==> src/rtl/fpu_issue_pkg.sv <==
// Shared types for the FPU issue/writeback controller: FPU request layout,
// slot bookkeeping and the queue entry that pairs a request with its rd.
package fpu_issue_pkg;

    localparam int unsigned STATUS_W = 5;
    localparam int unsigned RD_W     = 5;
    localparam int unsigned DATA_W   = 64;

    // Encodings follow the fpnew_pkg enums so the request drops straight onto the FPU.
    typedef enum logic [2:0] {
        RNE = 3'b000, RTZ = 3'b001, RDN = 3'b010, RUP = 3'b011,
        RMM = 3'b100, DYN = 3'b111
    } roundmode_e;

    typedef enum logic [3:0] {
        FMADD = 4'd0, FNMSUB = 4'd1, ADD = 4'd2, MUL = 4'd3, DIV = 4'd4,
        SQRT = 4'd5, SGNJ = 4'd6, MINMAX = 4'd7, CMP = 4'd8, CLASSIFY = 4'd9,
        F2F = 4'd10, F2I = 4'd11, I2F = 4'd12, CPKAB = 4'd13, CPKCD = 4'd14
    } operation_e;

    typedef enum logic [2:0] {
        FP32 = 3'd0, FP64 = 3'd1, FP16 = 3'd2, FP8 = 3'd3, FP16ALT = 3'd4
    } fp_format_e;

    typedef enum logic [1:0] {
        INT8 = 2'd0, INT16 = 2'd1, INT32 = 2'd2, INT64 = 2'd3
    } int_format_e;

    typedef struct packed {
        logic [2:0][DATA_W-1:0] operands;
        roundmode_e             rnd_mode;
        operation_e             op;
        logic                   op_mod;
        fp_format_e             src_fmt;
        fp_format_e             dst_fmt;
        int_format_e            int_fmt;
        logic                   vectorial_op;
    } fpu_req_t;

    typedef struct packed {
        logic            valid;
        logic [RD_W-1:0] rd;
    } slot_t;

    typedef struct packed {
        fpu_req_t        req;
        logic [RD_W-1:0] rd;
    } queue_entry_t;

    localparam slot_t SLOT_EMPTY = '{valid: 1'b0, rd: 5'd0};

    // Sticky flag update: an optional clear happens first, then the accumulate.
    function automatic logic [STATUS_W-1:0] merge_fflags(
        input logic [STATUS_W-1:0] cur,
        input logic [STATUS_W-1:0] status,
        input logic                clr,
        input logic                acc
    );
        logic [STATUS_W-1:0] base;
        base = clr ? {STATUS_W{1'b0}} : cur;
        return acc ? (base | status) : base;
    endfunction

endpackage

==> src/rtl/fpu_issue_fifo.sv <==
// Generic synchronous FIFO with wrap-bit pointers and a synchronous flush.
module fpu_issue_fifo #(
    parameter type         T     = logic,
    parameter int unsigned Depth = 4
) (
    input  logic clk,
    input  logic rst,
    input  logic flush,
    input  logic push,
    input  logic pop,
    input  T     wdata,
    output T     rdata,
    output logic full,
    output logic empty
);

    localparam int unsigned AW = $clog2(Depth);

    logic [AW:0] wr_ptr_r;
    logic [AW:0] rd_ptr_r;
    T            mem_r [Depth];

    assign empty = (wr_ptr_r == rd_ptr_r);
    assign full  = (wr_ptr_r[AW] != rd_ptr_r[AW]) &&
                   (wr_ptr_r[AW-1:0] == rd_ptr_r[AW-1:0]);
    assign rdata = mem_r[rd_ptr_r[AW-1:0]];

    // Pointer update; the extra top bit distinguishes full from empty.
    always_ff @(posedge clk) begin
        if (rst || flush) begin
            wr_ptr_r <= {(AW+1){1'b0}};
            rd_ptr_r <= {(AW+1){1'b0}};
        end else begin
            if (push && !full) begin
                wr_ptr_r <= wr_ptr_r + {{AW{1'b0}}, 1'b1};
            end
            if (pop && !empty) begin
                rd_ptr_r <= rd_ptr_r + {{AW{1'b0}}, 1'b1};
            end
        end
    end

    // Storage write; contents need no reset since the pointers gate visibility.
    always_ff @(posedge clk) begin
        if (push && !full && !rst && !flush) begin
            mem_r[wr_ptr_r[AW-1:0]] <= wdata;
        end
    end

endmodule

==> src/rtl/fpu_issue_ctrl.sv <==
// Issue/writeback controller between the FP decode stage and a pipelined FPU:
// queues requests, tags issues with free slots, matches results to rd.
module fpu_issue_ctrl
    import fpu_issue_pkg::*;
#(
    parameter int unsigned QueueDepth = 4,
    parameter int unsigned TagWidth   = 1
) (
    input  logic                clk_i,
    input  logic                rst_i,
    input  logic                req_valid_i,
    output logic                req_ready_o,
    input  fpu_req_t            req_i,
    input  logic [RD_W-1:0]     req_rd_i,
    output logic                fpu_valid_o,
    input  logic                fpu_ready_i,
    output fpu_req_t            fpu_req_o,
    output logic [TagWidth-1:0] fpu_tag_o,
    output logic                fpu_flush_o,
    input  logic                fpu_valid_i,
    output logic                fpu_ready_o,
    input  logic [DATA_W-1:0]   fpu_result_i,
    input  logic [STATUS_W-1:0] fpu_status_i,
    input  logic [TagWidth-1:0] fpu_tag_i,
    output logic                wb_valid_o,
    input  logic                wb_ready_i,
    output logic [RD_W-1:0]     wb_rd_o,
    output logic [DATA_W-1:0]   wb_data_o,
    output logic [STATUS_W-1:0] fflags_o,
    input  logic                fflags_clr_i,
    input  logic                flush_i,
    output logic                busy_o
);

    localparam int NumSlots = 1 << TagWidth;

    queue_entry_t        push_entry_s;
    queue_entry_t        head_s;
    logic                q_full_s;
    logic                q_empty_s;
    logic                push_s;
    logic                issue_s;
    logic                res_acc_s;
    logic                res_hit_s;
    logic                free_found_s;
    logic [TagWidth-1:0] free_tag_s;
    logic                waw_s;
    logic                any_slot_s;
    logic [TagWidth-1:0] issue_tag_s;

    slot_t               slots_r [NumSlots];
    logic                lock_valid_r;
    logic [TagWidth-1:0] lock_tag_r;
    logic                wb_valid_r;
    logic [RD_W-1:0]     wb_rd_r;
    logic [DATA_W-1:0]   wb_data_r;
    logic [STATUS_W-1:0] fflags_r;

    assign push_entry_s = '{req: req_i, rd: req_rd_i};

    fpu_issue_fifo #(
        .T     (queue_entry_t),
        .Depth (QueueDepth)
    ) u_queue (
        .clk   (clk_i),
        .rst   (rst_i),
        .flush (flush_i),
        .push  (push_s),
        .pop   (issue_s),
        .wdata (push_entry_s),
        .rdata (head_s),
        .full  (q_full_s),
        .empty (q_empty_s)
    );

    // Slot scan: lowest free index, WAW hazard against the head rd, occupancy.
    always_comb begin
        free_found_s = 1'b0;
        free_tag_s   = {TagWidth{1'b0}};
        waw_s        = 1'b0;
        any_slot_s   = 1'b0;
        for (int i = NumSlots - 1; i >= 0; i--) begin
            if (!slots_r[i].valid) begin
                free_found_s = 1'b1;
                free_tag_s   = TagWidth'(i);
            end else begin
                any_slot_s = 1'b1;
                waw_s      = waw_s | (slots_r[i].rd == head_s.rd);
            end
        end
    end

    // A locked tag is always still free: slots only get freed while an issue waits.
    assign issue_tag_s = lock_valid_r ? lock_tag_r : free_tag_s;

    assign req_ready_o = !rst_i && !q_full_s && !flush_i;
    assign push_s      = req_valid_i && req_ready_o;
    assign fpu_valid_o = !rst_i && !q_empty_s && free_found_s && !waw_s && !flush_i;
    assign issue_s     = fpu_valid_o && fpu_ready_i;
    assign fpu_req_o   = head_s.req;
    assign fpu_tag_o   = issue_tag_s;
    assign fpu_flush_o = flush_i && !rst_i;

    assign fpu_ready_o = !wb_valid_r || wb_ready_i;
    assign res_acc_s   = fpu_valid_i && fpu_ready_o && !flush_i && !rst_i;
    assign res_hit_s   = res_acc_s && slots_r[fpu_tag_i].valid;

    assign wb_valid_o = wb_valid_r;
    assign wb_rd_o    = wb_rd_r;
    assign wb_data_o  = wb_data_r;
    assign fflags_o   = fflags_r;
    assign busy_o     = !rst_i && (!q_empty_s || any_slot_s || wb_valid_r);

    // Tag lock keeps fpu_tag_o stable while the FPU back-pressures an offered issue.
    always_ff @(posedge clk_i) begin
        if (rst_i || flush_i) begin
            lock_valid_r <= 1'b0;
            lock_tag_r   <= {TagWidth{1'b0}};
        end else begin
            lock_valid_r <= fpu_valid_o && !fpu_ready_i;
            lock_tag_r   <= issue_tag_s;
        end
    end

    // Slot table: free on matched result first, then allocate on issue.
    always_ff @(posedge clk_i) begin
        if (rst_i || flush_i) begin
            for (int i = 0; i < NumSlots; i++) begin
                slots_r[i] <= SLOT_EMPTY;
            end
        end else begin
            if (res_hit_s) begin
                slots_r[fpu_tag_i].valid <= 1'b0;
            end
            if (issue_s) begin
                slots_r[issue_tag_s] <= '{valid: 1'b1, rd: head_s.rd};
            end
        end
    end

    // Single-entry writeback register; reloads in the same cycle it drains.
    always_ff @(posedge clk_i) begin
        if (rst_i || flush_i) begin
            wb_valid_r <= 1'b0;
            wb_rd_r    <= {RD_W{1'b0}};
            wb_data_r  <= {DATA_W{1'b0}};
        end else if (res_hit_s) begin
            wb_valid_r <= 1'b1;
            wb_rd_r    <= slots_r[fpu_tag_i].rd;
            wb_data_r  <= fpu_result_i;
        end else if (wb_ready_i) begin
            wb_valid_r <= 1'b0;
        end
    end

    // Sticky status flags survive a flush; only reset or an explicit clear drops them.
    always_ff @(posedge clk_i) begin
        if (rst_i) begin
            fflags_r <= {STATUS_W{1'b0}};
        end else begin
            fflags_r <= merge_fflags(fflags_r, fpu_status_i, fflags_clr_i, res_hit_s);
        end
    end

endmodule

==> config.mk <==
export PLATFORM = ihp-sg13g2
export DESIGN_NAME = fpu_issue_ctrl
export DESIGN_NICKNAME = d
export VERILOG_FILES = /design/src/rtl/fpu_issue_pkg.sv /design/src/rtl/fpu_issue_fifo.sv /design/src/rtl/fpu_issue_ctrl.sv
export SDC_FILE = /design/constraint.sdc
export NUM_CORES = 1
export LEC_CHECK = 0
export BUFFER_PORTS_ARGS = -buffer_cell sg13g2_buf_1
export CORE_MARGIN = 20
export CORE_UTILIZATION = 40
export DETAILED_ROUTE_END_ITERATION = 8
export PLACE_DENSITY = 0.64
export SLEW_MARGIN = 15
export SYNTH_ARGS = -nofsm -noshare
export SYNTH_HDL_FRONTEND = slang
export SYNTH_SLANG_ARGS = --single-unit
==> constraint.sdc <==
create_clock -name clk_i -period 1.79 [get_ports clk_i]
set_input_delay 0.537 -clock clk_i [delete_from_list [all_inputs] [get_ports clk_i]]
set_output_delay 0.537 -clock clk_i [all_outputs]
set_load 0.1 [all_outputs]
==> results of run 1 <==
layout make-up:
| type | count | area, µm² | area share |
|---|---|---|---|
| clock buffers | 178 | 8070 | 0.0775 |
| multi-input cells | 1386 | 26600 | 0.255 |
| flip-flops and latches | 953 | 46700 | 0.448 |
| inverters | 8 | 45.4 | 0.000436 |
| repair buffers | 972 | 15800 | 0.152 |
| tie cells | 953 | 6920 | 0.0664 |
| clock inverters | 1 | 5.44 | 0.0000523 |
state kept, by name, summed over array words and instances, names as in the netlist, named ones only:
name              count
u_queue.mem_r       856
wb_data_o            64
slots_r              12
fflags_o              5
wb_rd_o               5
u_queue.rd_ptr_r      3
u_queue.wr_ptr_r      3
lock_tag_r            1
lock_valid_r          1
wb_valid_o            1
per-stage QoR:
stage | cells | worst slack [ns] | instance area, µm² | hold WS (ns) | total power (µW)
2_1_floorplan | 3693 | -0.141 | 84600 | 0.299 | 37000
3_3_place_gp | 4219 | -0.173 | 93300 | 0.283 | 40000
3_5_place_dp | 4220 | -0.162 | 93300 | 0.288 | 40000
4_1_cts | 4432 | -0.440 | 103000 | 0.163 | 61400
5_1_grt | 4451 | -0.505 | 104000 | 0.176 | 62700
6_report | 4451 | -0.338 | 104000 | 0.273 | 61100
Yosys cell counts (2+ instances only):
master,count
buf_1,275
xor2_1,11
xnor2_1,5
buf_2,22
a21oi_1,67
nor2_2,2
nand4_1,3
nor2b_1,2
mux2_1,875
nand2b_1,2
nand3_1,6
dfrbpq_1,953
nor2_1,29
and2_1,11
buf_8,54
o21ai_1,2
inv_1,8
a22oi_1,5
nand2_1,134
nor3_1,9
buf_4,40
mux4_1,214
buf_16,2
nor4_2,2
power groups by stage:
stage	Sequential, µW	Clock [µW]	Combinational [µW]
after floorplan	31300	0	5740
after global placement	31500	0	8500
after detailed placement	31500	0	8510
after CTS	31300	21500	8590
after global routing	31400	22400	8900
final	31300	21300	8540
worst min-delay path by stage:
stage | endpoint | slack [ns] | startpoint
finish | lock_valid_r | 0.27 | fpu_ready_i
global route | wb_data_o[10] | 0.18 | fpu_result_i[10]
CTS | wb_data_o[2] | 0.16 | fpu_result_i[2]
detailed placement | wb_data_o[23] | 0.29 | wb_data_o[23]
global placement | wb_data_o[39] | 0.28 | wb_data_o[39]
floorplan | u_queue.mem_r[1][153] | 0.30 | u_queue.mem_r[1][153]
logic make-up after synthesis:
group / Yosys count
flip-flops: 953
buffers and inverters: 401
multiplexers: 1089
AO/OA/AOI/OAI: 76
other: 1
XOR/XNOR: 16
AND/OR/NAND/NOR: 205
routing by layer:
layer	share of wire	wire length (µm)	GRT usage
Metal5	0	0	0
Metal4	0.0068	1030	0
Metal3	0.46	70500	0.142
Metal2	0.53	80500	0.198
repair_timing:
| action | CTS | global route |
|---|---|---|
| setup endpoints to repair | 213 | 596 |
| setup buffers | 34 | 38 |
| pin swaps | 8 | 10 |
| resized for setup | 151 | 89 |
==> results.py, run 1 <==
metrics = {
    "power": {
        "p_sw_uw": 12300,
        "p_int_uw": 48800,
        "power_density_mw_per_mm2": 587,
        "ir_drop_uv": 10300,
        "switching_share": 0.201,
        "leakage_uw": 6.41,
        "power_frac_seq": 0.512,
        "pwr-share-comb": 0.140,
        "power_frac_clock": 0.348,
    },
    "critical_path": {
        "critical_path.slowest_cell": "mux4_1",
        "critPathLaunchType": "flip-flop",
        "reg2reg_to": "u_queue.mem_r[3][148]",
        "cp_top_family": "buffers and inverters",
        "worstPathArrival_ns": 1.59,
        "crit_chain": "buf_8, mux4_1, buf_1, xor2_1, nor4_2, a21oi_2, nand2_2, nor2_2, buf_8",
        "cp_slowest_stage_delay_ns": 0.24,
        "crit_cells": 9,
        "critPathCaptureType": "output port",
        "r2r_start": "u_queue.wr_ptr_r[2]",
        "critPathCapture": "fpu_valid_o",
        "cp_max_fo": 5,
        "cp.required_ns": 1.25,
        "path_buf_inv": 3,
        "r2r_slack_ns": 0.06,
        "critPathMostFrequentCell": "buf_8",
        "criticalPathCategory": "reg2out",
        "rr_worst_depth": 16,
    },
    "global_route": {
        "grt_pass1_vias": 27500,
        "antenna_found_initial": 1,
        "grt_pass1_wl_um": 220000,
        "track_usage": 0.0836,
        "globalRouteOverflowTotal": 0,
        "grt_max_degree": 17,
    },
    "floorplanning": {
        "dieHeight_um": 480,
        "pin_count": 582,
        "dieArea_mm2": 0.230,
        "core_mm2": 0.191,
        "taps": 0,
        "initial_core_util": 0.405,
        "rows": 115,
        "die_w_um": 480,
    },
    "status": {
        "violations": "max-fanout violations, negative setup slack",
        "status": "complete, but fails checks",
    },
    "hold_path": {
        "hp-class": "in2reg",
        "min_path_cells": 2,
    },
    "clock_network": {
        "postCtsHoldBufs": 0,
        "numCtsBuffers": 169,
        "htreeDepth": 5,
        "clock_latency_ns": 0.41,
        "cts-root-buf": "buf_16",
        "clk_path_buf_depth": 4,
        "clkSinkCount": 953,
        "path_clk_slew_ns": 0.02,
        "cts_tree": "built",
    },
    "yosys": {
        "synth_mux_area_frac": 0.310,
        "ys.flop_type": "dfrbpq_1",
        "synth_top_area_frac": 0.603,
        "synthTopCellsByArea": "dfrbpq_1 (60%), mux2_1 (20%), mux4_1 (11%), buf_1 (2.6%), buf_8 (1.6%)",
        "synthSimpleGateAreaFrac": 0.0209,
        "synth_xor_area_frac": 0.00300,
        "ys_seq_elements": 953,
        "syn_area_mm2": 0.0775,
        "synth_compound_area_frac": 0.00913,
        "synth_seq_area_share": 0.603,
        "syn_avg_cell_area_um2": 28.3,
        "ys_warn_count": 1,
        "synth_comb_area_leader": "multiplexers",
        "synth_cell_types": 32,
        "synth.largest_area_cell": "dfrbpq_1",
        "synth_cells": 2741,
    },
    "drt": {
        "routed-via-count": 24400,
        "drt_iter0_drc": 754,
        "wirelength_um": 152000,
        "detail_route.first_pass.iterations": 5,
        "drc": 0,
        "ant_nets": 0,
        "wl_per_cell_um": 34.1,
        "vias_per_cell": 5.47,
    },
    "sta": {
        "fin_skew_ns": 0.0134,
        "finalCriticalPeriod_ns": 2.13,
        "setup_ws_ns": -0.338,
        "timing.final.max_slew_violations": 0,
        "drv_fanout": 1,
        "fin_setup_tns_ns": -38.26,
        "clock.fmax_mhz": 470,
        "rsz0062_at_grt": "yes",
        "setup_viol": 210,
        "maxSlewHeadroom": 0.792,
        "tightest_slew_ns": 0.522,
        "hold_viol": 0,
        "min_period_over_period": 1.19,
    },
    "flow_run": {
        "max_cap_violations": 0,
    },
    "layout": {
        "fillers": 9424,
        "diodes": 0,
        "final_common_cell": "tiehi",
        "layout_common_cells": "tiehi (953), dfrbpq_1 (945), mux2_1 (875)",
        "drive_gt1_frac": 0.157,
        "area_delta_synth_final_pct": 34.5,
        "final_util": 0.545,
        "nNetsFinal": 4735,
    },
    "place": {
        "place_congestion": 0.545,
        "hpwl_um": 118000,
        "port_buffers": 581,
    },
}
Power figures use the tool's default switching activity.
==> run 2: changes to the inputs <==
--- a/config.mk
+++ b/config.mk
@@ -5,11 +5,11 @@
 export SDC_FILE = /design/constraint.sdc
 export NUM_CORES = 1
 export LEC_CHECK = 0
-export BUFFER_PORTS_ARGS = -buffer_cell sg13g2_buf_1
 export CORE_MARGIN = 20
 export CORE_UTILIZATION = 40
 export DETAILED_ROUTE_END_ITERATION = 8
-export PLACE_DENSITY = 0.64
+export DONT_BUFFER_PORTS = 1
+export PLACE_DENSITY = 0.6
 export SLEW_MARGIN = 15
 export SYNTH_ARGS = -nofsm -noshare
 export SYNTH_HDL_FRONTEND = slang
==> run 2 against run 1 <==
The flow still finishes with violations (max-fanout violations, negative setup slack). First-iteration DRC count grew 14%. Cell area shrank 4.0%. Fmax shrank 1.8%. Clock-buffer cell count is the same. Die area is the same. Non-clock buffer count shrank 390. Register-to-register slack lost 0.13 ns. Via count shrank 5.0%. Sequential power is essentially flat. Largest power group unchanged.
==> results.py, run 2 (synthesis results as in run 1) <==
metrics = {
    "drt": {
        "wl_per_cell_um": 37.0,
        "detail_route.first_pass.iterations": 5,
        "drc": 0,
        "drt_iter0_drc": 862,
        "routed-via-count": 23100,
        "ant_nets": 0,
        "vias_per_cell": 5.69,
        "wirelength_um": 150000,
    },
    "clock_network": {
        "clock_latency_ns": 0.41,
        "cts-root-buf": "buf_16",
        "numCtsBuffers": 169,
        "postCtsHoldBufs": 0,
        "clkSinkCount": 953,
        "path_clk_slew_ns": 0.02,
        "htreeDepth": 5,
        "cts_tree": "built",
        "clk_path_buf_depth": 4,
    },
    "layout": {
        "area_delta_synth_final_pct": 29.0,
        "nNetsFinal": 4345,
        "layout_common_cells": "tiehi (953), dfrbpq_1 (945), mux2_1 (875)",
        "largest_reg_flops": 856,
        "final_util": 0.523,
        "final_common_cell": "tiehi",
        "drive_gt1_frac": 0.165,
        "final_area_mm2": 0.100,
        "fillers": 9668,
        "diodes": 0,
    },
    "critical_path": {
        "path_buf_inv": 9,
        "critPathLaunchType": "flip-flop",
        "cp.required_ns": 1.25,
        "crit_chain": "buf_8, buf_1, buf_8, buf_16, buf_16, buf_16, buf_2, buf_8, mux4_1, buf_8",
        "cp_slowest_stage_delay_ns": 0.27,
        "critPathMostFrequentCell": "buf_8",
        "cp_top_family": "buffers and inverters",
        "critical_path.slowest_cell": "mux4_1",
        "criticalPathCategory": "reg2out",
        "cp_max_fo": 5,
        "critPathCaptureType": "output port",
        "worstPathArrival_ns": 1.63,
    },
    "floorplanning": {
        "core_mm2": 0.191,
        "dieHeight_um": 480,
        "taps": 0,
        "pin_count": 582,
        "die_w_um": 480,
        "rows": 115,
        "initial_core_util": 0.405,
        "dieArea_mm2": 0.230,
    },
    "power": {
        "leakage_uw": 6.60,
        "power_density_mw_per_mm2": 608,
        "ir_drop_uv": 6480,
    },
    "sta": {
        "fin_skew_ns": 0.0109,
        "min_period_over_period": 1.21,
        "maxSlewHeadroom": 0.785,
        "fin_setup_tns_ns": -44.64,
        "timing.final.max_slew_violations": 0,
        "hold_viol": 0,
        "drv_fanout": 1,
        "tightest_slew_ns": 0.538,
        "rsz0062_at_grt": "yes",
        "setup_ws_ns": -0.377,
        "setup_viol": 220,
        "clock.fmax_mhz": 461,
        "finalCriticalPeriod_ns": 2.17,
        "hold_ws_ns": 0.201,
    },
    "place": {
        "hpwl_um": 116000,
        "place_congestion": 0.535,
        "dpl_cell_area_mm2": 0.0895,
        "port_buffers": 0,
        "dp_slack_ns": -0.282,
    },
    "global_route": {
        "grt_pass1_wl_um": 216000,
        "track_usage": 0.0828,
        "grt_pass1_vias": 26000,
        "grt_max_degree": 17,
        "globalRouteOverflowTotal": 0,
        "antenna_found_initial": 1,
    },
    "hold_path": {
        "hp-class": "in2reg",
    },
    "flow_run": {
        "max_cap_violations": 0,
    },
    "status": {
        "violations": "max-fanout violations, negative setup slack",
        "status": "complete, but fails checks",
    },
}
-- run 2: changes by cell type in the layout (fill, tap and decap cells not counted), sizes merged --
cell / previous run / this run
buf: 1150 / 760
-- run 2: cell type report --
cell class	instances	area, µm²	share of cell area
flip-flops and latches	953	46700	0.467
multi-input cells	1386	26600	0.266
repair buffers	582	11600	0.116
clock buffers	178	8070	0.0808
tie cells	953	6920	0.0692
inverters	8	45.4	0.000454
clock inverters	1	5.44	0.0000545
-- run 2: layer usage --
layer,part of all wire,up-vias,GRT usage,routed length [µm]
Metal1,-,12400,-,-
Metal2,0.52,10600,0.189,77600
Metal3,0.48,129,0.145,71700
Metal4,0.0060,2,0.000198,895
Metal5,0.00010,-,0,15
-- run 2: report_power, final --
group,switching (µW),internal (µW)
clock network,6840,14500
registers,495,30800
logic,4740,3430
total,12100,48700
-- run 2: stage by stage --
| step | std cells | total power [µW] |
|---|---|---|
| after CTS | 4051 | 61100 |
| final | 4061 | 60800 |
| after detailed placement | 3840 | 39700 |
| after global placement | 3839 | 39600 |
| after global routing | 4061 | 62300 |
| after floorplan | 3693 | 37000 |
-- run 2: final timing paths --
check                            start                    to  slack [ns]  cells past startpoint
setup / recovery             flip-flop          fpu_req_o[3]       -0.38                     10
hold reg to reg   u_queue.mem_r[0][40]  u_queue.mem_r[0][40]        0.31                      1
setup reg to reg             flip-flop         slots_r[1][3]       -0.07                     10
hold / removal                   rst_i           fflags_o[0]        0.20                      1
-- run 2: timing repair --
action,in CTS,in global routing
gates resized for setup,164,33
pin swaps,4,2
setup buffers,34,13
setup endpoints to repair,213,225
==> run 3: changes to the inputs <==
--- a/config.mk
+++ b/config.mk
@@ -5,11 +5,13 @@
 export SDC_FILE = /design/constraint.sdc
 export NUM_CORES = 1
 export LEC_CHECK = 0
+export ABC_AREA = 0
 export CORE_MARGIN = 20
 export CORE_UTILIZATION = 40
 export DETAILED_ROUTE_END_ITERATION = 8
 export DONT_BUFFER_PORTS = 1
 export PLACE_DENSITY = 0.6
+export SETUP_SLACK_MARGIN = 0.05
 export SLEW_MARGIN = 15
 export SYNTH_ARGS = -nofsm -noshare
 export SYNTH_HDL_FRONTEND = slang
==> run 3 against run 2 <==
Clock power about the same. Largest cell class unchanged. The run still ends with max-fanout violations, negative setup slack unresolved. Utilization increased by 0.83 points. Hold slack got worse by 0.013 ns. Fmax decreased by 0.93%. Largest power group unchanged. Clock skew decreased by 0.0022 ns. First-iteration DRC count decreased by 8.7%. Setup slack got worse by 0.020 ns. Sequential power about the same. Combinational power about the same. Sequential cell count unchanged.
==> results.py, run 3 (synthesis results as in run 1) <==
metrics = {
    "global_route": {
        "track_usage": 0.0821,
        "grt_pass1_vias": 26200,
        "grt_pass1_wl_um": 215000,
        "globalRouteOverflowTotal": 0,
        "antenna_found_initial": 0,
        "grt_max_degree": 17,
    },
    "critical_path": {
        "critical_path.slowest_cell": "mux4_1",
        "worstPathArrival_ns": 1.65,
        "cp_max_fo": 7,
        "cp.required_ns": 1.25,
        "crit_chain": "buf_8, mux4_1, xor2_1, nor4_2, nand3_1, nand2_2, nor2_2, buf_16",
        "criticalPathCategory": "reg2out",
        "critPathLaunchType": "flip-flop",
        "critPathCaptureType": "output port",
        "cp_slowest_stage_delay_ns": 0.28,
    },
    "power": {
        "power_frac_seq": 0.515,
        "ir_drop_uv": 12600,
        "p_sw_uw": 12000,
        "p_int_uw": 48700,
        "leakage_uw": 6.57,
        "pwr-share-comb": 0.135,
        "power_density_mw_per_mm2": 598,
        "power_frac_clock": 0.350,
        "switching_share": 0.198,
    },
    "drt": {
        "route.metal4.wl_um": 1100,
        "ant_nets": 0,
        "wl_metal2_um": 78700,
        "routed-via-count": 23200,
        "vias_per_cell": 5.69,
        "wl_per_cell_um": 36.5,
        "dr_wl_metal3_um": 69300,
        "detail_route.first_pass.iterations": 5,
        "wirelength_um": 149000,
        "drt_iter0_drc": 787,
        "drc": 0,
    },
    "status": {
        "status": "complete, but fails checks",
        "violations": "max-fanout violations, negative setup slack",
    },
    "sta": {
        "rsz0062_at_grt": "yes",
        "timing.final.max_slew_violations": 0,
        "fin_skew_ns": 0.00873,
        "hold_viol": 0,
        "clock.fmax_mhz": 457,
        "drv_fanout": 1,
        "min_period_over_period": 1.22,
        "tightest_slew_ns": 0.539,
        "finalCriticalPeriod_ns": 2.19,
        "setup_viol": 210,
        "maxSlewHeadroom": 0.785,
        "hold_ws_ns": 0.189,
        "setup_ws_ns": -0.397,
    },
    "place": {
        "place_congestion": 0.535,
        "hpwl_um": 114000,
        "dpl_cell_area_mm2": 0.0893,
        "port_buffers": 0,
    },
    "layout": {
        "nNetsFinal": 4367,
        "layout_common_cells": "tiehi (953), dfrbpq_1 (947), mux2_1 (875)",
        "diodes": 0,
        "final_common_cell": "tiehi",
        "area_delta_synth_final_pct": 31.1,
        "drive_gt1_frac": 0.173,
        "largest_reg_flops": 856,
        "final_area_mm2": 0.102,
    },
    "clock_network": {
        "htreeDepth": 5,
        "cts_tree": "built",
        "path_clk_slew_ns": 0.03,
        "clk_path_buf_depth": 4,
        "clock_latency_ns": 0.41,
        "clkSinkCount": 953,
        "numCtsBuffers": 169,
        "cts-root-buf": "buf_16",
    },
    "flow_run": {
        "max_cap_violations": 0,
    },
    "floorplanning": {
        "die_w_um": 480,
        "rows": 115,
        "dieHeight_um": 480,
        "core_mm2": 0.191,
        "initial_core_util": 0.405,
        "dieArea_mm2": 0.230,
        "taps": 0,
        "pin_count": 582,
    },
    "hold_path": {
        "hp-class": "in2reg",
    },
}
-- run 3: changes by cell type in the layout (fill, tap and decap cells not counted), sizes merged --
cell and delta:
buf +22
-- run 3: metal layers --
layer   GRT usage  up-vias  share of wire
Metal3      0.141      143           0.46
Metal1          -    12500              -
Metal2      0.192    10600           0.53
Metal5          0        -       0.000060
Metal4          0        2         0.0074
-- run 3: cell type report --
type                    count  area [µm²]
fillers                  9468       89600
flip-flops and latches    953       46700
clock inverters             1        5.44
multi-input cells        1386       26600
clock buffers             178        8070
repair buffers            604       13200
inverters                   8        50.8
tie cells                 953        6920
-- run 3: timing repair --
action                                  4_1_cts  5_1_grt
cloned                                        0        0
setup buffers                                60       31
hold endpoints to repair                      0        0
endpoints found under the setup margin      220      233
pin swaps                                     6        6
hold buffers                                  0        0
gates resized for setup                     280       82
-- run 3: critical path: cells and delay by family, from the launching register on --
kind / cells / cell delay, ns
and+or+nand+nor: 4 / 0.43
buffers and inverters: 2 / 0.20
DFF: 1 / 0.19
muxes: 1 / 0.28
xor gates and xnor gates: 1 / 0.13
-- run 3: final timing paths --
kind	start	end	slack [ns]	cells after the start
worst max register to register	flip-flop	slots_r[1][3]	0.14	10
worst min-delay path	rst_i	fflags_o[2]	0.19	1
worst max-delay path	flip-flop	fpu_valid_o	-0.40	8
worst min register to register	u_queue.mem_r[1][204]	u_queue.mem_r[1][204]	0.31	1
-- run 3: through the flow --
| stage | total power [µW] | setup TNS, ns | util | setup slack (ns) | std cells |
|---|---|---|---|---|---|
| finish | 60700 | -43.07 | 0.531 | -0.397 | 4083 |
| detailed placement | 39600 | -0.645 | 0.467 | -0.0517 | 3833 |
| global route | 62200 | -82.31 | 0.531 | -0.573 | 4083 |
| CTS | 61000 | -71.26 | 0.528 | -0.489 | 4070 |
| global placement | 39600 | -0.0863 | 0.467 | -0.0863 | 3833 |
| floorplan | 37200 | -0.0489 | - | -0.0489 | 3693 |
-- run 3: power by group through the flow --
stage	combinational (µW)	sequential [µW]	clock [µW]
2_1_floorplan	5920	31300	0
3_3_place_gp	8110	31500	0
3_5_place_dp	8130	31500	0
4_1_cts	8220	31300	21500
5_1_grt	8500	31400	22300
6_report	8170	31300	21300
